This design was run with a modified .lib file in place of the original IHP SG13G2 PDK's. Gate delays, capacitances and power were changed (see the excerpt below), so these are not the results of the original IHP SG13G2. The PDK's .lef, .gds and wire RC files are unchanged.

==> src/rtl/fdiv_iter_if.sv <==
// fdiv_iter_if: operand/result handshake bundle for the iterative FP divider.
//   start  : operand strobe (master -> slave)
//   a, b   : dividend and divisor (master -> slave)
//   ready  : divider idle and able to accept start (slave -> master)
//   valid  : one-cycle pulse marking a new result on out (slave -> master)
//   out    : quotient, held until the next result (slave -> master)
interface fdiv_iter_if #(parameter int N = 32);
  logic         start;
  logic [N-1:0] a;
  logic [N-1:0] b;
  logic         ready;
  logic         valid;
  logic [N-1:0] out;

  modport master (output start, output a, output b,
                  input ready, input valid, input out);
  modport slave  (input start, input a, input b,
                  output ready, output valid, output out);
endinterface

==> src/rtl/fdiv_iter.sv <==
// fdiv_iter: IEEE-754 divider (out = a / b), restoring, one quotient bit per clock.
//   clk  : rising-edge clock
//   rst  : asynchronous active-low reset; aborts any division in flight
//   bus  : fdiv_iter_if slave (start/a/b in, ready/valid/out out)
// Fixed latency: IDLE -> DIV (ITER cycles) -> NORM -> DONE -> IDLE. Special
// operands run through the same sequence and their result overrides in NORM.
// Rounding is truncation; denormal inputs read as zero, underflow flushes to zero.
module fdiv_iter #(
  parameter int N = 32
) (
  input  logic clk,
  input  logic rst,
  fdiv_iter_if.slave bus
);
  localparam int E    = (N == 64) ? 11 : 8;
  localparam int M    = N - 1 - E;
  localparam int BIAS = (1 << (E - 1)) - 1;
  localparam int ITER = M + 2;
  localparam int CW   = $clog2(ITER);
  localparam int RW   = M + 2;

  typedef enum logic [1:0] {IDLE, DIV, NORM, DONE} state_t;
  typedef enum logic [1:0] {SP_NONE, SP_NAN, SP_INF, SP_ZERO} spec_t;

  state_t          state_r;
  spec_t           spec_r;
  spec_t           spec_s;
  logic            sign_r;
  logic [E-1:0]    ea_r, eb_r;
  logic [RW-1:0]   rem_r;
  logic [M:0]      div_r;
  logic [ITER-1:0] q_r;
  logic [CW-1:0]   cnt_r;
  logic            ready_r, valid_r;
  logic [N-1:0]    out_r;

  logic [E-1:0]    ea_s, eb_s;
  logic            a_zero_s, b_zero_s, a_inf_s, b_inf_s, a_nan_s, b_nan_s;
  logic            ge_s;
  logic [RW-1:0]   rem_sub_s;
  logic [M-1:0]    frac_s;
  logic signed [E+1:0] e_s;
  logic [N-1:0]    res_s;

  localparam logic signed [E+1:0] EMAX = (E+2)'((1 << E) - 1);

  assign bus.ready = ready_r;
  assign bus.valid = valid_r;
  assign bus.out   = out_r;

  // Classify incoming operands; exponent 0 means zero (denormals included).
  always_comb begin
    ea_s     = bus.a[N-2:M];
    eb_s     = bus.b[N-2:M];
    a_zero_s = (ea_s == '0);
    b_zero_s = (eb_s == '0);
    a_inf_s  = (ea_s == '1) && (bus.a[M-1:0] == '0);
    b_inf_s  = (eb_s == '1) && (bus.b[M-1:0] == '0);
    a_nan_s  = (ea_s == '1) && (bus.a[M-1:0] != '0);
    b_nan_s  = (eb_s == '1) && (bus.b[M-1:0] != '0);
    if (a_nan_s || b_nan_s || (a_zero_s && b_zero_s) || (a_inf_s && b_inf_s)) begin
      spec_s = SP_NAN;
    end else if (a_inf_s || b_zero_s) begin
      spec_s = SP_INF;
    end else if (a_zero_s || b_inf_s) begin
      spec_s = SP_ZERO;
    end else begin
      spec_s = SP_NONE;
    end
  end

  // One restoring step: subtract the divisor when the remainder covers it.
  always_comb begin
    ge_s      = (rem_r >= {1'b0, div_r});
    if (ge_s) begin
      rem_sub_s = rem_r - {1'b0, div_r};
    end else begin
      rem_sub_s = rem_r;
    end
  end

  // Normalise the quotient (in (0.5,2)) and assemble the final encoding.
  always_comb begin
    if (q_r[ITER-1]) begin
      frac_s = q_r[ITER-2:1];
      e_s    = {2'b00, ea_r} - {2'b00, eb_r} + (E+2)'(BIAS);
    end else begin
      frac_s = q_r[ITER-3:0];
      e_s    = {2'b00, ea_r} - {2'b00, eb_r} + (E+2)'(BIAS) - (E+2)'(1);
    end
    case (spec_r)
      SP_NAN:  res_s = {1'b0, {E{1'b1}}, 1'b1, {(M-1){1'b0}}};
      SP_INF:  res_s = {sign_r, {E{1'b1}}, {M{1'b0}}};
      SP_ZERO: res_s = {sign_r, {(N-1){1'b0}}};
      default: begin
        if (e_s >= EMAX) begin
          res_s = {sign_r, {E{1'b1}}, {M{1'b0}}};
        end else if (e_s[E+1] || (e_s == '0)) begin
          res_s = {sign_r, {(N-1){1'b0}}};
        end else begin
          res_s = {sign_r, e_s[E-1:0], frac_s};
        end
      end
    endcase
  end

  // Control FSM and datapath registers, outputs registered.
  always_ff @(posedge clk or negedge rst) begin
    if (!rst) begin
      state_r <= IDLE;
      spec_r  <= SP_NONE;
      sign_r  <= 1'b0;
      ea_r    <= '0;
      eb_r    <= '0;
      rem_r   <= '0;
      div_r   <= '0;
      q_r     <= '0;
      cnt_r   <= '0;
      ready_r <= 1'b1;
      valid_r <= 1'b0;
      out_r   <= '0;
    end else begin
      case (state_r)
        IDLE: begin
          valid_r <= 1'b0;
          if (bus.start && ready_r) begin
            sign_r  <= bus.a[N-1] ^ bus.b[N-1];
            spec_r  <= spec_s;
            ea_r    <= ea_s;
            eb_r    <= eb_s;
            rem_r   <= {1'b0, 1'b1, bus.a[M-1:0]};
            div_r   <= {1'b1, bus.b[M-1:0]};
            q_r     <= '0;
            cnt_r   <= '0;
            ready_r <= 1'b0;
            state_r <= DIV;
          end else begin
            ready_r <= 1'b1;
          end
        end
        DIV: begin
          rem_r <= {rem_sub_s[RW-2:0], 1'b0};
          q_r   <= {q_r[ITER-2:0], ge_s};
          cnt_r <= cnt_r + CW'(1);
          if (cnt_r == CW'(ITER - 1)) begin
            state_r <= NORM;
          end else begin
            state_r <= DIV;
          end
        end
        NORM: begin
          // Result and valid land together so DONE presents them for one cycle.
          out_r   <= res_s;
          valid_r <= 1'b1;
          state_r <= DONE;
        end
        DONE: begin
          valid_r <= 1'b0;
          ready_r <= 1'b1;
          state_r <= IDLE;
        end
        default: begin
          valid_r <= 1'b0;
          ready_r <= 1'b1;
          state_r <= IDLE;
        end
      endcase
    end
  end
endmodule

==> src/flat_wrapper.sv <==
// flat-port wrapper written by rule: the top's interface ports become plain ports
module fdiv_iter_flat 
#(
  parameter int N = 32
)
  (clk, rst, bus_start, bus_a, bus_b, bus_ready, bus_valid, bus_out);
  fdiv_iter_if #(.N(N)) bus_i ();
  input  logic clk;
  input  logic rst;
  input wire logic [$bits(bus_i.start)-1:0] bus_start;
  input wire logic [$bits(bus_i.a)-1:0] bus_a;
  input wire logic [$bits(bus_i.b)-1:0] bus_b;
  output wire logic [$bits(bus_i.ready)-1:0] bus_ready;
  output wire logic [$bits(bus_i.valid)-1:0] bus_valid;
  output wire logic [$bits(bus_i.out)-1:0] bus_out;
  assign bus_i.start = bus_start;
  assign bus_i.a = bus_a;
  assign bus_i.b = bus_b;
  assign bus_ready = bus_i.ready;
  assign bus_valid = bus_i.valid;
  assign bus_out = bus_i.out;
  fdiv_iter #(.N(N)) u_core (.clk(clk), .rst(rst), .bus(bus_i));
endmodule
==> config.mk <==
export PLATFORM = ihp-sg13g2
export DESIGN_NAME = fdiv_iter_flat
export DESIGN_NICKNAME = d
export VERILOG_FILES = /design/src/rtl/fdiv_iter_if.sv /design/src/rtl/fdiv_iter.sv /design/src/flat_wrapper.sv
export SDC_FILE = /design/constraint.sdc
export NUM_CORES = 1
export LEC_CHECK = 0
export BUFFER_PORTS_ARGS = -buffer_cell sg13g2_buf_2
export CAP_MARGIN = 15
export CORE_MARGIN = 25
export CORE_UTILIZATION = 50
export CTS_CLUSTER_DIAMETER = 120
export DETAILED_ROUTE_END_ITERATION = 7
export LIB_FILES = /design/modified/sg13g2_stdcell_typ_1p20V_25C.lib
export PLACE_DENSITY = 0.85
export SYNTH_ARGS = -nofsm -noshare
export SYNTH_HDL_FRONTEND = slang
export SYNTH_SLANG_ARGS = --single-unit
==> constraint.sdc <==
create_clock -name clk -period 3.65 [get_ports clk]
set_input_delay 0 -clock clk [delete_from_list [all_inputs] [get_ports clk]]
set_output_delay 0 -clock clk [all_outputs]
set_load 0.005 [all_outputs]
==> ihp-sg13g2_excerpts/config.mk <==
# From ihp-sg13g2/config.mk (excerpt)
# The design's config.mk overrides what is set with ?=.
export DONT_USE_CELLS += \
sg13g2_lgcp_1 \
sg13g2_sighold \
sg13g2_slgcp_1 \
sg13g2_dfrbp_2
export CORE_MARGIN ?= 17.5
export PLACE_DENSITY ?= 0.65
export MIN_ROUTING_LAYER    ?= Metal2
export MAX_ROUTING_LAYER    ?= Metal5
==> ihp-sg13g2_excerpts/tech.lef <==
# From ihp-sg13g2/lef/sg13g2_tech.lef (excerpt)
LAYER Metal2
  TYPE ROUTING ;
  DIRECTION VERTICAL ;
  PITCH 0.48 ;
  WIDTH 0.20 ;
END Metal2
LAYER Metal3
  TYPE ROUTING ;
  DIRECTION HORIZONTAL ;
  PITCH 0.42 ;
  WIDTH 0.20 ;
END Metal3
LAYER Metal4
  TYPE ROUTING ;
  DIRECTION VERTICAL ;
  PITCH 0.48 ;
  WIDTH 0.20 ;
END Metal4
LAYER Metal5
  TYPE ROUTING ;
  DIRECTION HORIZONTAL ;
  PITCH 0.42 ;
  WIDTH 0.20 ;
END Metal5
# From ihp-sg13g2/lef/sg13g2_stdcell.lef (excerpt)
SITE CoreSite
  CLASS CORE ;
  SIZE 0.48 BY 3.78 ;
END CoreSite
==> ihp-sg13g2_excerpts/setRC.tcl <==
# From ihp-sg13g2/setRC.tcl (excerpt)
# Resistance in kohm and capacitance in pF, per um of wire. Final timing uses extracted values instead.
set_layer_rc -layer Metal2 -resistance 2.53519E-03 -capacitance 1.69121E-04
set_layer_rc -layer Metal3 -resistance 1.54329E-03 -capacitance 1.82832E-04
set_layer_rc -layer Metal4 -resistance 6.31424E-04 -capacitance 1.66454E-04
set_layer_rc -layer Metal5 -resistance 6.84051E-04 -capacitance 8.57431E-05
set_wire_rc -signal -resistance 2.07259E-03 -capacitance 1.73072E-04
set_wire_rc -clock -resistance 2.48603E-03 -capacitance 1.44812E-04
==> ihp-sg13g2_excerpts/modified/cells.lib <==
/* modified .lib: these are not the original PDK's values */
/* An excerpt, not the whole library; the values are the modified ones that the flow read. Cells:
   for some kinds of gate, the type with the most instances after synthesis of run 1. Some cells of
   the worst setup path after layout of run 1 are included. Delay tables are given for some arcs of
   that path, cut to the rows and columns near its slews and loads. Of an arc's conditions, only
   those that set its delay on the path are kept. The other tables are samples, cut to their first
   index points. Everything else is left out. */
/* /design/modified/sg13g2_stdcell_typ_1p20V_25C.lib (modified) */
library (sg13g2_stdcell_typ_1p20V_25C) {
  delay_model : table_lookup;
  capacitive_load_unit (1,pf);
  leakage_power_unit : "1pW";
  time_unit : "1ns";
  voltage_unit : "1V";
  nom_voltage : 1.2;
  power_lut_template (POWER_7x7ds1) {
    variable_1 : input_transition_time;
    variable_2 : total_output_net_capacitance;
  }
  lu_table_template (TIMING_DELAY_7x7ds1) {
    variable_1 : input_net_transition;
    variable_2 : total_output_net_capacitance;
  }
  power_lut_template (passive_POWER_7x1ds1) {
    variable_1 : input_transition_time;
  }
  cell (sg13g2_a21oi_1) {
    area : 9.072;
    cell_leakage_power : 42.3565;
    pin (Y) {
      direction : "output";
      function : "!((A1*A2)+B1)";
      internal_power () {
        related_pin : "B1";
        rise_power (POWER_7x7ds1) {
          index_1 ("0.0186, 0.0966, 0.174");
          index_2 ("0.001, 0.0234, 0.039");
          values ( \
            "0.00238116, 0.00285625, 0.00281243", \
            "0.00231805, 0.00259201, 0.00264301", \
            "0.00248156, 0.00251073, 0.00257391" \
          );
        }
      }
    }
    pin (A1) {
      direction : "input";
      capacitance : 0.00298378;
    }
    pin (A2) {
      direction : "input";
      capacitance : 0.003019;
    }
    pin (B1) {
      direction : "input";
      capacitance : 0.00284951;
    }
  }
  cell (sg13g2_a221oi_1) {
    area : 14.5152;
    pin (Y) {
      direction : "output";
      function : "!((A1*A2)+(B1*B2)+C1)";
      timing () {
        related_pin : "B1";
        timing_sense : negative_unate;
        timing_type : combinational;
        when : "(A1 * !A2 * B2 * !C1)";
        cell_rise (TIMING_DELAY_7x7ds1) {
          index_1 ("0.0186, 0.0966, 0.174");
          index_2 ("0.001, 0.0234");
          values ( \
            "0.168921, 0.524331", \
            "0.216126, 0.576932", \
            "0.250607, 0.622893" \
          );
        }
      }
    }
    pin (A1) {
      direction : "input";
      capacitance : 0.00293688;
    }
    pin (A2) {
      direction : "input";
      capacitance : 0.00297245;
    }
    pin (B1) {
      direction : "input";
      capacitance : 0.00289528;
    }
    pin (B2) {
      direction : "input";
      capacitance : 0.00299038;
    }
    pin (C1) {
      direction : "input";
      capacitance : 0.00282734;
    }
  }
  cell (sg13g2_and3_1) {
    area : 12.7008;
    cell_leakage_power : 118.796;
    pin (X) {
      direction : "output";
      function : "(A*B*C)";
      timing () {
        related_pin : "A";
        timing_sense : positive_unate;
        timing_type : combinational;
        cell_rise (TIMING_DELAY_7x7ds1) {
          index_1 ("0.0186, 0.0966, 0.174");
          index_2 ("0.001, 0.0234");
          values ( \
            "0.123164, 0.226746", \
            "0.166729, 0.271011", \
            "0.198443, 0.304828" \
          );
        }
      }
    }
    pin (A) {
      direction : "input";
      capacitance : 0.00197786;
    }
    pin (B) {
      direction : "input";
      capacitance : 0.00196124;
    }
    pin (C) {
      direction : "input";
      capacitance : 0.00196753;
    }
  }
  cell (sg13g2_buf_1) {
    area : 7.2576;
    cell_leakage_power : 48.5395;
    pin (X) {
      direction : "output";
      function : "A";
      timing () {
        related_pin : "A";
        timing_sense : positive_unate;
        timing_type : combinational;
        cell_rise (TIMING_DELAY_7x7ds1) {
          index_1 ("0.0186, 0.0966, 0.174");
          index_2 ("0.001, 0.0234");
          values ( \
            "0.0611321, 0.141837", \
            "0.102058, 0.18355", \
            "0.127659, 0.210058" \
          );
        }
      }
    }
    pin (A) {
      direction : "input";
      capacitance : 0.00215022;
    }
  }
  cell (sg13g2_dfrbpq_1) {
    area : 48.9888;
    cell_leakage_power : 260.363;
    pin (Q) {
      direction : "output";
      function : "IQ";
    }
    pin (CLK) {
      direction : "input";
      capacitance : 0.00180029;
      internal_power () {
        rise_power (passive_POWER_7x1ds1) {
          index_1 ("0.0186, 0.0966");
          values ( \
            "0.00740136, 0.00714254" \
          );
        }
      }
    }
    pin (D) {
      direction : "input";
      capacitance : 0.000922753;
    }
    pin (RESET_B) {
      direction : "input";
      capacitance : 0.00330633;
    }
    ff (IQ,IQN) {
      clear : "RESET_B'";
      clocked_on : "CLK";
      next_state : "D";
    }
  }
  cell (sg13g2_dfrbpq_2) {
    area : 50.8032;
    pin (Q) {
      direction : "output";
      function : "IQ";
      timing () {
        related_pin : "CLK";
        timing_sense : non_unate;
        timing_type : rising_edge;
        cell_rise (TIMING_DELAY_7x7ds1) {
          index_1 ("0.0186, 0.0966");
          index_2 ("0.001, 0.0468");
          values ( \
            "0.266292, 0.3804", \
            "0.325995, 0.440088" \
          );
        }
      }
    }
    pin (CLK) {
      direction : "input";
      capacitance : 0.00180639;
    }
    pin (D) {
      direction : "input";
      capacitance : 0.000925132;
    }
    pin (RESET_B) {
      direction : "input";
      capacitance : 0.00333497;
    }
    ff (IQ,IQN) {
      clear : "RESET_B'";
      clocked_on : "CLK";
      next_state : "D";
    }
  }
  cell (sg13g2_inv_1) {
    area : 5.4432;
    cell_leakage_power : 31.5016;
    pin (Y) {
      direction : "output";
      function : "!(A)";
      timing () {
        related_pin : "A";
        timing_sense : negative_unate;
        timing_type : combinational;
        cell_rise (TIMING_DELAY_7x7ds1) {
          index_1 ("0.0186, 0.0966, 0.174");
          index_2 ("0.001, 0.0234, 0.039");
          values ( \
            "0.0265285, 0.109517, 0.165297", \
            "0.0513851, 0.164319, 0.222321", \
            "0.0638025, 0.207729, 0.272496" \
          );
        }
      }
    }
    pin (A) {
      direction : "input";
      capacitance : 0.00229396;
    }
  }
  cell (sg13g2_mux2_1) {
    area : 18.144;
    cell_leakage_power : 133.023;
    pin (X) {
      direction : "output";
      function : "(!S*A0)+(S*A1)";
      timing () {
        related_pin : "A0";
        timing_sense : positive_unate;
        timing_type : combinational;
        cell_rise (TIMING_DELAY_7x7ds1) {
          index_1 ("0.0186, 0.0966");
          index_2 ("0.001, 0.0234, 0.039");
          values ( \
            "0.157858, 0.298964, 0.387659", \
            "0.228818, 0.370589, 0.459476" \
          );
        }
      }
    }
    pin (A0) {
      direction : "input";
      capacitance : 0.00211322;
    }
    pin (A1) {
      direction : "input";
      capacitance : 0.0021923;
    }
    pin (S) {
      direction : "input";
      capacitance : 0.00383824;
    }
  }
  cell (sg13g2_nand2_1) {
    area : 7.2576;
    cell_leakage_power : 31.6858;
    pin (Y) {
      direction : "output";
      function : "!(A*B)";
    }
    pin (A) {
      direction : "input";
      capacitance : 0.00227988;
    }
    pin (B) {
      direction : "input";
      capacitance : 0.00235271;
    }
  }
  cell (sg13g2_nand2b_2) {
    area : 14.5152;
    pin (Y) {
      direction : "output";
      function : "!(!A_N*B)";
      timing () {
        related_pin : "B";
        timing_sense : negative_unate;
        timing_type : combinational;
        cell_fall (TIMING_DELAY_7x7ds1) {
          index_1 ("0.0186, 0.0966");
          index_2 ("0.001, 0.0468, 0.078");
          values ( \
            "0.0560929, 0.263356, 0.399469", \
            "0.0990387, 0.347567, 0.485216" \
          );
        }
      }
    }
    pin (A_N) {
      direction : "input";
      capacitance : 0.00173775;
    }
    pin (B) {
      direction : "input";
      capacitance : 0.00443637;
    }
  }
  cell (sg13g2_nor2_1) {
    area : 7.2576;
    cell_leakage_power : 38.1448;
    pin (Y) {
      direction : "output";
      function : "!(A+B)";
    }
    pin (A) {
      direction : "input";
      capacitance : 0.00209807;
    }
    pin (B) {
      direction : "input";
      capacitance : 0.00201415;
    }
  }
  cell (sg13g2_nor3_2) {
    area : 16.3296;
    pin (Y) {
      direction : "output";
      function : "!(A+B+C)";
      timing () {
        related_pin : "B";
        timing_sense : negative_unate;
        timing_type : combinational;
        cell_fall (TIMING_DELAY_7x7ds1) {
          index_1 ("0.3294, 0.6408, 1.263");
          index_2 ("0.001, 0.0468, 0.078");
          values ( \
            "0.165803, 0.405646, 0.508901", \
            "0.215243, 0.554487, 0.695433", \
            "0.273675, 0.760853, 0.961246" \
          );
        }
      }
    }
    pin (A) {
      direction : "input";
      capacitance : 0.00397419;
    }
    pin (B) {
      direction : "input";
      capacitance : 0.00396874;
    }
    pin (C) {
      direction : "input";
      capacitance : 0.00384458;
    }
  }
  cell (sg13g2_o21ai_1) {
    area : 9.072;
    cell_leakage_power : 97.5128;
    pin (Y) {
      direction : "output";
      function : "!((A1+A2)*B1)";
      timing () {
        related_pin : "A2";
        timing_sense : negative_unate;
        timing_type : combinational;
        cell_fall (TIMING_DELAY_7x7ds1) {
          index_1 ("0.0186, 0.0966, 0.174");
          index_2 ("0.001, 0.0234");
          values ( \
            "0.0432546, 0.14704", \
            "0.0688222, 0.185615", \
            "0.0827984, 0.217417" \
          );
        }
      }
      internal_power () {
        related_pin : "B1";
        rise_power (POWER_7x7ds1) {
          index_1 ("0.0186, 0.0966, 0.174");
          index_2 ("0.001, 0.0234, 0.039");
          values ( \
            "0.00179519, 0.00233957, 0.00233149", \
            "0.00163261, 0.00208938, 0.00213069", \
            "0.00178979, 0.00193604, 0.00208058" \
          );
        }
      }
    }
    pin (A1) {
      direction : "input";
      capacitance : 0.00236009;
    }
    pin (A2) {
      direction : "input";
      capacitance : 0.00233842;
    }
    pin (B1) {
      direction : "input";
      capacitance : 0.00224674;
    }
  }
  cell (sg13g2_or2_1) {
    area : 9.072;
    cell_leakage_power : 65.4901;
    pin (X) {
      direction : "output";
      function : "(A+B)";
      timing () {
        related_pin : "A";
        timing_sense : positive_unate;
        timing_type : combinational;
        cell_rise (TIMING_DELAY_7x7ds1) {
          index_1 ("0.0186, 0.0966");
          index_2 ("0.001, 0.0234");
          values ( \
            "0.0682037, 0.148033", \
            "0.113172, 0.193634" \
          );
        }
      }
    }
    pin (A) {
      direction : "input";
      capacitance : 0.00160469;
    }
    pin (B) {
      direction : "input";
      capacitance : 0.00149313;
    }
  }
  cell (sg13g2_xnor2_1) {
    area : 14.5152;
    cell_leakage_power : 111.017;
    pin (Y) {
      direction : "output";
      function : "!(A^B)";
    }
    pin (A) {
      direction : "input";
      capacitance : 0.00410391;
    }
    pin (B) {
      direction : "input";
      capacitance : 0.00371447;
    }
  }
  cell (sg13g2_xor2_1) {
    area : 14.5152;
    pin (X) {
      direction : "output";
      function : "(A^B)";
      timing () {
        related_pin : "B";
        timing_sense : positive_unate;
        timing_type : combinational;
        when : "!A";
        cell_fall (TIMING_DELAY_7x7ds1) {
          index_1 ("0.0186, 0.0966");
          index_2 ("0.001, 0.0234, 0.039");
          values ( \
            "0.11416, 0.200045, 0.249664", \
            "0.158171, 0.246093, 0.296137" \
          );
        }
      }
    }
    pin (A) {
      direction : "input";
      capacitance : 0.00419405;
    }
    pin (B) {
      direction : "input";
      capacitance : 0.003749;
    }
  }
}
The following results are with the modified .lib, not the original.
## The excerpt's cells in the synthesized netlist of run 1

Cells by type:

| cell type | count | area of all instances (um2) |
|---|---|---|
| dfrbpq_1 | 134 | 6564.5 |
| o21ai_1 | 126 | 1143.1 |
| nand2_1 | 88 | 638.7 |
| a21oi_1 | 85 | 771.1 |
| inv_1 | 70 | 381.0 |
| buf_1 | 64 | 464.5 |
| nor2_1 | 55 | 399.2 |
| xnor2_1 | 39 | 566.1 |
| mux2_1 | 25 | 453.6 |
| a221oi_1 | 19 | 275.8 |
| and3_1 | 16 | 203.2 |
| xor2_1 | 13 | 188.7 |
| or2_1 | 8 | 72.6 |
| nor3_2 | 3 | 49.0 |
| nand2b_2 | 3 | 43.5 |
| other types (26) | 326 | 3594.5 |
| total | 1074 | 15809.0 |

## Slew, load and delay along the final worst setup path of run 1

Loads are pin plus wire capacitance. Wire resistance can move a delay away from a plain table lookup.

| launch | value |
|---|---|
| path type | flip-flop to flip-flop |
| clock arrival at the launching flip-flop | 0.4414 ns |

Arc by arc:

| cell type | pins | edge in and out | input wire delay (ns) | input slew (ns) | fanout | load (pF) | arc delay (ns) | output arrival (ns) |
|---|---|---|---|---|---|---|---|---|
| dfrbpq_2 | CLK to Q | rise to rise | 0.0000 | 0.0256 | 4 | 0.0257 | 0.3329 | 0.7743 |
| buf_1 | A to X | rise to rise | 0.0008 | 0.1012 | 3 | 0.0155 | 0.1561 | 0.9312 |
| nand2b_2 | B to Y | rise to fall | 0.0003 | 0.0887 | 2 | 0.0089 | 0.1367 | 1.0683 |
| buf_1 | A to X | fall to fall | 0.0001 | 0.1009 | 2 | 0.0092 | 0.1319 | 1.2003 |
| a221oi_1 | B1 to Y | fall to rise | 0.0001 | 0.0481 | 2 | 0.0140 | 0.3940 | 1.5944 |
| nor3_2 | B to Y | rise to fall | 0.0002 | 0.4176 | 2 | 0.0133 | 0.2514 | 1.8460 |
| nor2_2 | B to Y | fall to rise | 0.0003 | 0.1789 | 2 | 0.0110 | 0.2018 | 2.0481 |
| a221oi_1 | B1 to Y | rise to fall | 0.0002 | 0.1623 | 2 | 0.0086 | 0.2387 | 2.2869 |
| nor4_2 | A to Y | fall to rise | 0.0001 | 0.2089 | 1 | 0.0037 | 0.3286 | 2.6156 |
| buf_2 | A to X | rise to rise | 0.0000 | 0.2240 | 3 | 0.0159 | 0.1881 | 2.8038 |
| o21ai_1 | A2 to Y | rise to fall | 0.0003 | 0.0610 | 4 | 0.0207 | 0.1543 | 2.9584 |
| a21oi_2 | A2 to Y | fall to rise | 0.0004 | 0.1778 | 2 | 0.0074 | 0.2063 | 3.1651 |
| buf_1 | A to X | rise to rise | 0.0000 | 0.1393 | 1 | 0.0112 | 0.1536 | 3.3187 |
| buf_8 | A to X | rise to rise | 0.0002 | 0.0700 | 8 | 0.0461 | 0.1207 | 3.4396 |
| o21ai_1 | A2 to Y | rise to fall | 0.0017 | 0.0455 | 1 | 0.0068 | 0.0800 | 3.5213 |
| xor2_1 | B to X | fall to fall | 0.0001 | 0.0775 | 1 | 0.0069 | 0.1704 | 3.6917 |
| a221oi_1 | B2 to Y | fall to rise | 0.0001 | 0.1035 | 1 | 0.0080 | 0.3563 | 4.0481 |

| end of the path | value |
|---|---|
| arrival | 4.0483 ns |
| required time | 3.7760 ns |
| slack | -0.2722 ns |

The following results are with the modified .lib, not the original.
==> impl_metrics.env, run 1 <==
export IMPL_cts_root_buf="buf_8"
export IMPL_fin_util_pct=63.6
export IMPL_path_max_fanout=8
export IMPL_crit_required_ns=3.78
export IMPL_seqPwrFrac_pct=31.3
export IMPL_dieArea_mm2=0.0519
export IMPL_hold_viol=0
export IMPL_clk_latency_ns=0.46
export IMPL_cts_buffers=49
export IMPL_drive_gt1_share_pct=16.8
export IMPL_synth_top_area_share_pct=41.5
export IMPL_cts_sinks=134
export IMPL_rsz0062_at_grt="yes"
export IMPL_drt_wl_total_mm=39.1
export IMPL_dr_pass1_iters=5
export IMPL_critPathSlowestCell="a221oi_1"
export IMPL_start_util_pct=51.3
export IMPL_n_fill_cell=1428
export IMPL_synth_cell_type_count=41
export IMPL_reg2reg_slack_ns=-0.27
export IMPL_finalPower_uw=7390
export IMPL_startpoint_type="flop"
export IMPL_p_sw_share_pct=39.5
export IMPL_ir_worst_vdd_v=0.00675
export IMPL_power_leakage_uw=0.414
export IMPL_port_buffers=100
export IMPL_path_class="reg -> reg"
export IMPL_gp_congestion=0.538
export IMPL_dieWidth_um=228
export IMPL_crit_chain="buf_1 > nand2b_2 > buf_1 > a221oi_1 > nor3_2 > nor2_2 > a221oi_1 > nor4_2 > buf_2 > o21ai_1 > a21oi_2 > buf_1 > buf_8 > o21ai_1 > xor2_1 > a221oi_1"
export IMPL_synth_flop_cell="dfrbpq_1"
export IMPL_finalCriticalPeriod_ns=3.92
export IMPL_r2r_end="u_core.rem_r[1]"
export IMPL_slew_headroom_pct=73.8
export IMPL_path_clk_slew_ns=0.03
export IMPL_fin_ws_ns=-0.272
export IMPL_rows=46
export IMPL_slew_violations=0
export IMPL_violations="max-fanout violations, negative setup slack"
export IMPL_max_cap_violations=0
export IMPL_crit_path_end="u_core.rem_r[1]"
export IMPL_timing_final_crit_share_pct=107
export IMPL_vias_per_cell=6.88
export IMPL_track_usage_pct=9.24
export IMPL_synth_commonest_cells="dfrbpq_1, o21ai_1, nand2_1, a21oi_1, inv_1"
export IMPL_ioPinCount=101
export IMPL_syn_to_final_growth_pct=23.8
export IMPL_ys_top_cells_by_area="dfrbpq_1, o21ai_1, a21oi_1, nand2_1, xnor2_1"
export IMPL_r2r_start="u_core.rem_r[7]"
export IMPL_syn_avg_cell_area_um2=14.7
export IMPL_grt_pass1_wl_mm=56.2
export IMPL_grt_antenna_before_repair=0
export IMPL_outcome="finished, violations left"
export IMPL_drtIter0Drc=750
export IMPL_fin_nets=1406
export IMPL_power_switching_uw=2920
export IMPL_startpoint="u_core.rem_r[7]"
export IMPL_routedWlPerCell_um=29.1
export IMPL_syn_num_nets=1141
export IMPL_skew_ns=0.0174
export IMPL_fmax_mhz=255
export IMPL_grt_overflow=0
export IMPL_min_from="bus_start"
export IMPL_power_density_mw_per_mm2=377
export IMPL_grt_max_degree=17
export IMPL_p_int_uw=4470
export IMPL_cp_arrival_ns=4.05
export IMPL_p_clk_share_pct=18.9
export IMPL_rr_worst_depth=16
export IMPL_synth_largest_area_cell="dfrbpq_1"
export IMPL_antenna_cells=0
export IMPL_grt_pass1_vias=8328
export IMPL_dp_hpwl_mm=26.3
export IMPL_worst_slew_pin_slew_ns=0.656
export IMPL_ys_ff_latch=134
export IMPL_worst_path_largest_cell_delay_ns=0.39
export IMPL_h_tree_depth=5
export IMPL_synth_seq_area_share_pct=41.5
export IMPL_yosys_cell_count_top_type="dfrbpq_1"
export IMPL_ys_warn_count=1
export IMPL_taps=0
export IMPL_drc=0
export IMPL_drv_fanout=1
export IMPL_dieHeight_um=228
export IMPL_vias=9242
export IMPL_holdCritPathClass="in -> reg"
export IMPL_core_area_mm2=0.0308
export IMPL_cts_buffer_depth=3
export IMPL_ant_nets=0
export IMPL_crit_path_end_kind="flop"
export IMPL_setup_viol=18
export IMPL_netlist_instances=1074
export IMPL_cts_tree="done"
export IMPL_syn_cell_area_mm2=0.0158
export IMPL_pwr_share_comb_pct=49.8
-- cells in the final DEF, fill, tap and decap left out, types with 5 or more instances in the layout --
master / Yosys / layout
buf_1: 64 / 138
dfrbpq_1: 134 / 128
o21ai_1: 126 / 126
buf_2: 7 / 112
nand2_1: 88 / 84
a21oi_1: 85 / 74
inv_1: 70 / 70
dlygate4sd3_1: 0 / 54
nor2_1: 55 / 52
nor2b_1: 51 / 49
a22oi_1: 44 / 44
xnor2_1: 39 / 39
buf_8: 8 / 36
nand2b_1: 37 / 34
nor3_1: 28 / 25
nand3_1: 25 / 25
mux2_1: 25 / 25
nor4_1: 29 / 25
nand4_1: 20 / 20
a221oi_1: 19 / 19
and3_1: 16 / 16
buf_16: 2 / 16
a21o_1: 15 / 15
and2_1: 15 / 14
a21oi_2: 2 / 13
xor2_1: 13 / 13
or2_1: 8 / 8
and4_1: 7 / 7
nand3b_1: 7 / 7
nor4_2: 3 / 7
nand2b_2: 3 / 6
nand2_2: 2 / 6
nor3_2: 3 / 6
dfrbpq_2: 0 / 6
nor2_2: 2 / 5
nor2b_2: 3 / 5
or3_1: 5 / 5
-- critical path, delay by kind of cell, from the launching register on --
kind	cells	cell delay (ns)
xor+xnor	1	0.17
simple gates	4	0.92
flops	1	0.33
buf+inv	5	0.75
compound gates	6	1.43
-- worst min path at each step --
stage | to | slack [ns] | depth (start not counted)
after floorplan | u_core.div_r[15] | 0.14 | 2
after global placement | u_core.div_r[6] | 0.24 | 3
after detailed placement | u_core.div_r[6] | 0.25 | 3
after CTS | u_core.rem_r[1] | 0.001 | 3
after global routing | u_core.rem_r[1] | 0.07 | 3
final | u_core.state_r[0] | 0.08 | 3
-- routing by layer --
metal | track usage, % | up-vias | routed length [um]
Metal5 | 0 | - | 103
Metal4 | 0.881 | 12 | 4070
Metal3 | 13.4 | 613 | 15600
Metal2 | 23.9 | 4241 | 19300
Metal1 | - | 4376 | -
-- cells by family after synthesis --
| logic type | synth area share (%) |
|---|---|
| AND/OR/NAND/NOR | 24.1 |
| AO/OA/AOI/OAI | 18.4 |
| buffers and inverters | 8.21 |
| flip-flops | 41.5 |
| XOR/XNOR | 4.77 |
| multiplexers | 3.00 |
-- registers in the layout, summed over array words and instances, names as in the netlist, 2 cells and up --
name,cells
u_core.eb_r,8
u_core.spec_r,2
u_core.bus.out,32
u_core.q_r,25
u_core.ea_r,8
u_core.state_r,2
u_core.rem_r,25
u_core.div_r,24
u_core.cnt_r,5
-- power groups by stage --
stage	clock network, uW	registers, uW	logic [uW]
floorplan	0	2120	2570
global placement	0	2280	3010
detailed placement	0	2300	3110
CTS	1400	2300	3200
global route	1470	2370	4010
finish	1390	2310	3680
-- stage by stage --
| step | instances | setup TNS [ns] | area, um2 | hold slack (ns) | worst slack, ns |
|---|---|---|---|---|---|
| floorplan | 1074 | 0 | 15800 | 0.143 | 0.260 |
| global route | 1343 | -8.24 | 19600 | 0.0688 | -0.471 |
| finish | 1343 | -2.04 | 19600 | 0.0795 | -0.272 |
| global placement | 1190 | 0 | 16600 | 0.244 | 0.226 |
| CTS | 1301 | 0 | 19000 | 0.00123 | 0.0180 |
| detailed placement | 1190 | 0 | 16600 | 0.249 | 0.0151 |
-- timing repair --
item | 4_1_cts | 5_1_grt
setup buffers | 2 | 43
hold buffers | 54 | 0
endpoints found under the hold margin | 54 | 0
pin swaps | 1 | 43
setup endpoints to repair | 19 | 52
gates resized for setup | 0 | 52
-- cell type report --
cell class | instances | area [um2] | area share (%)
Inverter | 71 | 388 | 1.98
Multi-Input combinational cell | 781 | 8120 | 41.5
Clock buffer | 55 | 1550 | 7.91
Sequential cell | 134 | 6580 | 33.6
Timing Repair Buffer | 302 | 2940 | 15.0
Power figures use the tool's default switching activity.
==> run 2: changes to the inputs <==
- BUFFER_PORTS_ARGS: -buffer_cell sg13g2_buf_2 -> default
- DONT_BUFFER_PORTS: default -> 1
- PLACE_DENSITY: 0.85 -> 0.81
- REMOVE_ABC_BUFFERS: default -> 1
The following results are with the modified .lib, not the original.
==> run 2 against run 1 <==
The run ends with negative hold slack, max-fanout violations, negative setup slack unresolved. Setup slack better by 0.081 ns. Register-to-register slack better by 0.08 ns. Utilization down 2.5 points. Cell area down 3.9%. Die area unchanged. Via count down 6.9%. First-iteration DRC count down 25%.
==> impl_metrics.env, run 2 (synthesis gave the netlist of run 1 again) <==
export IMPL_fin_util_pct=61.1
export IMPL_cts_sinks=134
export IMPL_worst_path_largest_cell_delay_ns=0.45
export IMPL_slew_headroom_pct=66.3
export IMPL_drtIter0Drc=566
export IMPL_antenna_cells=0
export IMPL_critPathTopFamily="simple AND/OR/NAND/NOR gates"
export IMPL_finalCriticalPeriod_ns=3.84
export IMPL_grt_pass1_wl_mm=54.1
export IMPL_gp_congestion=0.560
export IMPL_track_usage_pct=8.91
export IMPL_n_fill_cell=1575
export IMPL_max_cap_violations=0
export IMPL_cts_buffer_depth=3
export IMPL_vias_per_cell=6.83
export IMPL_dieHeight_um=228
export IMPL_violations="negative hold slack, max-fanout violations, negative setup slack"
export IMPL_h_tree_depth=5
export IMPL_setup_viol=13
export IMPL_crit_path_end="u_core.rem_r[18]"
export IMPL_startpoint_type="flop"
export IMPL_syn_to_final_growth_pct=19.0
export IMPL_hold_viol=1
export IMPL_timing_final_crit_share_pct=105
export IMPL_finalPower_uw=7130
export IMPL_routedWlPerCell_um=29.7
export IMPL_path_clk_slew_ns=0.03
export IMPL_fin_nets=1323
export IMPL_skew_ns=0.0139
export IMPL_start_util_pct=51.3
export IMPL_startpoint="u_core.div_r[10]"
export IMPL_gr_usage_metal3_pct=13.5
export IMPL_fmax_mhz=260
export IMPL_critPathSlowestCell="nand4_1"
export IMPL_drt_wl_total_mm=37.4
export IMPL_cp_depth=12
export IMPL_cp_arrival_ns=4.02
export IMPL_use_metal2_pct=22.9
export IMPL_path_buf_inv=1
export IMPL_crit_required_ns=3.83
export IMPL_placed_area_mm2=0.0156
export IMPL_ant_nets=0
export IMPL_rr_worst_depth=12
export IMPL_crit_chain="nand2b_1 > nand4_1 > nor4_2 > and2_2 > a221oi_1 > nor4_2 > o21ai_1 > a21oi_2 > nor2_2 > buf_2 > a221oi_1 > nand3_1"
export IMPL_grt_max_degree=135
export IMPL_ir_worst_vdd_v=0.00923
export IMPL_cts_buffers=49
export IMPL_reg2reg_slack_ns=-0.19
export IMPL_holdCritPathClass="in -> reg"
export IMPL_grt_antenna_before_repair=0
export IMPL_rows=46
export IMPL_dp_hpwl_mm=25.5
export IMPL_cts_tree="done"
export IMPL_grt_overflow=0
export IMPL_r2r_end="u_core.rem_r[18]"
export IMPL_mostFrequentLayoutCell="buf_1"
export IMPL_power_density_mw_per_mm2=379
export IMPL_largest_reg_flops=32
export IMPL_design_area_mm2=0.0188
export IMPL_worst_slew_pin_slew_ns=0.846
export IMPL_taps=0
export IMPL_drc=0
export IMPL_vias=8600
export IMPL_hold_slack_ns=-0.00543
export IMPL_rsz0062_at_grt="yes"
export IMPL_drv_fanout=1
export IMPL_slew_violations=0
export IMPL_outcome="finished, violations left"
export IMPL_grtUsagemetal4_pct=0.254
export IMPL_cts_root_buf="buf_8"
export IMPL_most_common_layout_cells="buf_1, o21ai_1, dfrbpq_1"
export IMPL_fin_ws_ns=-0.191
export IMPL_path_max_fanout=5
export IMPL_port_buffers=0
export IMPL_dr_pass1_iters=4
export IMPL_r2r_start="u_core.div_r[10]"
export IMPL_drive_gt1_share_pct=10.0
export IMPL_path_class="reg -> reg"
export IMPL_core_area_mm2=0.0308
export IMPL_clk_latency_ns=0.46
export IMPL_grt_busiest_layer="Metal2"
export IMPL_ioPinCount=101
export IMPL_grt_pass1_vias=7836
export IMPL_power_leakage_uw=0.421
export IMPL_dieWidth_um=228
export IMPL_crit_path_end_kind="flop"
export IMPL_dieArea_mm2=0.0519
run 2: changes by cell type in the layout (fill, tap and decap cells not counted), moves of 2 or more:
cell | previous run | this run
buf_2 | 112 | 14
buf_1 | 138 | 147
dlygate4sd3_1 | 54 | 61
a21oi_1 | 74 | 80
a21oi_2 | 13 | 7
dfrbpq_1 | 128 | 123
dfrbpq_2 | 6 | 11
buf_8 | 36 | 34
run 2: timing repair:
item | in CTS | in global routing
setup endpoints to repair | 2 | 44
pin swaps | 1 | 46
hold buffers | 61 | 0
setup buffers | 1 | 40
endpoints found under the hold margin | 193 | 0
gates resized for setup | 1 | 46
run 2: power breakdown:
| part | internal (uW) | switching (uW) |
|---|---|---|
| combinational | 1560 | 1860 |
| sequential | 1930 | 388 |
| clock | 909 | 482 |
run 2: through the flow:
step	cells	TNS [ns]	hold slack (ns)	setup slack, ns
6_report	1260	-1.12	-0.00543	-0.191
5_1_grt	1260	-8.25	0.0103	-0.423
4_1_cts	1198	0	0.00335	0.00176
3_5_place_dp	1081	-0.0511	0.155	-0.0511
3_3_place_gp	1081	0	0.150	0.133
2_1_floorplan	986	-35.66	0.143	-1.02
run 2: layout make-up:
class                           instances  area (um2)  share of cell area, %
Multi-Input combinational cell        781        8090                   43.0
Sequential cell                       134        6580                   35.0
Timing Repair Buffer                  219        2200                   11.7
Inverter                               71         390                   2.07
Clock buffer                           55        1550                   8.23
run 2: worst min path at each step:
stage / endpoint / start / slack (ns) / depth (start not counted)
floorplan: u_core.div_r[15] / bus_b[15] / 0.14 / 2
CTS: u_core.rem_r[18] / bus_a[18] / 0.003 / 3
global placement: u_core.ea_r[1] / bus_a[24] / 0.15 / 2
global route: u_core.rem_r[18] / bus_a[18] / 0.01 / 3
finish: u_core.rem_r[18] / bus_a[18] / -0.005 / 3
detailed placement: u_core.div_r[2] / bus_b[2] / 0.15 / 2
run 2: per-layer routing:
metal	part of all wire [%]	wire length [um]
Metal2	51	19100
Metal3	42	15900
Metal4	6.4	2370
Metal5	0.096	36
run 2: tightest hold or removal path, delay by kind of cell:
kind / cells / cell delay [ns]
AO/OA/AOI/OAI: 1 / 0.08
AND/OR/NAND/NOR: 2 / 0.24
==> run 3: changes to the inputs <==
- RECOVER_POWER: default -> 100
The following results are with the modified .lib, not the original.
==> run 3 against run 2 <==
The flow finishes with violations (max-fanout violations, negative setup slack). Via count rose by 0.27%. Critical path depth did not move. Die area did not move. Non-clock buffer count did not move. Worst hold slack improved by 0.013 ns. Setup slack got worse by 0.035 ns. Cell area fell by 0.13%. Clock power barely moved. Final cell count did not move. Largest cell class unchanged. Highest routed layer unchanged.
==> impl_metrics.env, run 3 (synthesis gave the netlist of run 1 again) <==
export IMPL_skew_ns=0.0126
export IMPL_dp_hpwl_mm=25.5
export IMPL_rows=46
export IMPL_ir_worst_vdd_v=0.00925
export IMPL_grt_max_degree=135
export IMPL_fin_ws_ns=-0.226
export IMPL_worst_slew_pin_slew_ns=0.806
export IMPL_gp_congestion=0.560
export IMPL_path_max_fanout=5
export IMPL_cts_tree="done"
export IMPL_core_area_mm2=0.0308
export IMPL_max_cap_violations=0
export IMPL_finalPower_uw=7130
export IMPL_timing_final_crit_share_pct=106
export IMPL_fmax_mhz=258
export IMPL_outcome="finished, violations left"
export IMPL_fin_nets=1323
export IMPL_grt_busiest_layer="Metal2"
export IMPL_grt_pass1_wl_mm=54.1
export IMPL_r2r_start="u_core.div_r[10]"
export IMPL_clk_latency_ns=0.46
export IMPL_grt_overflow=0
export IMPL_antenna_cells=0
export IMPL_metal2_length_mm=18.9
export IMPL_crit_path_end="u_core.rem_r[18]"
export IMPL_vias=8623
export IMPL_drt_wl_total_mm=37.4
export IMPL_crit_chain="nand2b_1 > nand4_1 > nor4_2 > and2_2 > a221oi_1 > nor4_2 > o21ai_1 > a21oi_2 > nor2_2 > buf_2 > a221oi_1 > nand3_1"
export IMPL_hold_viol=0
export IMPL_rsz0062_at_grt="yes"
export IMPL_placed_area_mm2=0.0156
export IMPL_r2r_end="u_core.rem_r[18]"
export IMPL_ant_nets=0
export IMPL_startpoint="u_core.div_r[10]"
export IMPL_min_from="bus_a[18]"
export IMPL_use_metal2_pct=22.9
export IMPL_reg2reg_slack_ns=-0.23
export IMPL_wl_metal4_mm=2.53
export IMPL_ioPinCount=101
export IMPL_drc=0
export IMPL_grtUsagemetal4_pct=0.254
export IMPL_cp_arrival_ns=4.04
export IMPL_design_area_mm2=0.0188
export IMPL_violations="max-fanout violations, negative setup slack"
export IMPL_dieHeight_um=228
export IMPL_port_buffers=0
export IMPL_taps=0
export IMPL_mostFrequentLayoutCell="buf_1"
export IMPL_syn_to_final_growth_pct=18.8
export IMPL_cts_buffer_depth=3
export IMPL_drv_fanout=1
export IMPL_slew_headroom_pct=67.9
export IMPL_start_util_pct=51.3
export IMPL_cts_buffers=49
export IMPL_drtIter0Drc=583
export IMPL_hold_slack_ns=0.00746
export IMPL_startpoint_type="flop"
export IMPL_path_class="reg -> reg"
export IMPL_largest_reg_flops=32
export IMPL_track_usage_pct=8.91
export IMPL_worst_path_largest_cell_delay_ns=0.45
export IMPL_finalCriticalPeriod_ns=3.88
export IMPL_power_leakage_uw=0.421
export IMPL_wl_metal3_mm=16.0
export IMPL_drive_gt1_share_pct=9.52
export IMPL_holdCritPathClass="in -> reg"
export IMPL_crit_required_ns=3.81
export IMPL_rr_worst_depth=12
export IMPL_cts_sinks=134
export IMPL_grt_pass1_vias=7836
export IMPL_dr_pass1_iters=4
export IMPL_routedWlPerCell_um=29.7
export IMPL_h_tree_depth=5
export IMPL_grt_antenna_before_repair=0
export IMPL_tns_ns=-1.19
export IMPL_vias_per_cell=6.84
export IMPL_power_density_mw_per_mm2=379
export IMPL_setup_viol=13
export IMPL_slew_violations=0
export IMPL_dieWidth_um=228
export IMPL_n_fill_cell=1579
export IMPL_dieArea_mm2=0.0519
export IMPL_cts_root_buf="buf_8"
export IMPL_path_clk_slew_ns=0.03
export IMPL_critPathSlowestCell="nand4_1"
export IMPL_gr_usage_metal3_pct=13.5
export IMPL_crit_path_end_kind="flop"
export IMPL_most_common_layout_cells="buf_1, o21ai_1, dfrbpq_1"
## run 3: cell count changes in the layout (fill, tap and decap cells not counted), sizes merged
cell         change
buf              -1
dlygate4sd3      +1
## run 3: stage by stage
stage          util [%]  instances  setup WS, ns
3_3_place_gp       50.7       1081         0.133
4_1_cts            59.0       1198       0.00176
2_1_floorplan         -        986         -1.02
5_1_grt            61.0       1260        -0.423
3_5_place_dp       50.7       1081       -0.0511
6_report           61.0       1260        -0.226
## run 3: critical path, delay by kind of cell (launching register included)
family	cells	cell delay (ns)
DFF	1	0.33
buffers and inverters	1	0.13
and+or+nand+nor	7	2.19
AOI/OAI and AO/OA	4	0.93
## run 3: layout make-up
type	instances	area, um2	share of cell area, %
timing repair buffer	219	2190	11.6
inverter	71	390	2.08
multi-input combinational	781	8080	43.0
sequential	134	6580	35.0
clock buffer	55	1550	8.24
## run 3: layer usage
layer,up-vias,part of all wire [%]
Metal3,408,43
Metal1,4222,-
Metal4,2,6.8
Metal2,3991,50
Metal5,-,0.086
## run 3: worst min-delay path by stage
stage / cells after the start / endpoint / slack (ns)
3_5_place_dp: 2 / u_core.div_r[2] / 0.15
2_1_floorplan: 2 / u_core.div_r[15] / 0.14
3_3_place_gp: 2 / u_core.ea_r[1] / 0.15
4_1_cts: 3 / u_core.rem_r[18] / 0.003
5_1_grt: 3 / u_core.rem_r[18] / 0.01
6_report: 3 / u_core.rem_r[18] / 0.007
## run 3: what timing repair did
item,in CTS,in global routing
setup buffers,1,40
setup endpoints to repair,2,44
pin swaps,1,46
hold endpoints to repair,193,0
hold buffers,61,0
resized for setup,1,46
## run 3: power by group
group	switching [uW]	internal, uW
logic	1860	1560
clock network	485	909
registers	386	1930
total	2730	4400
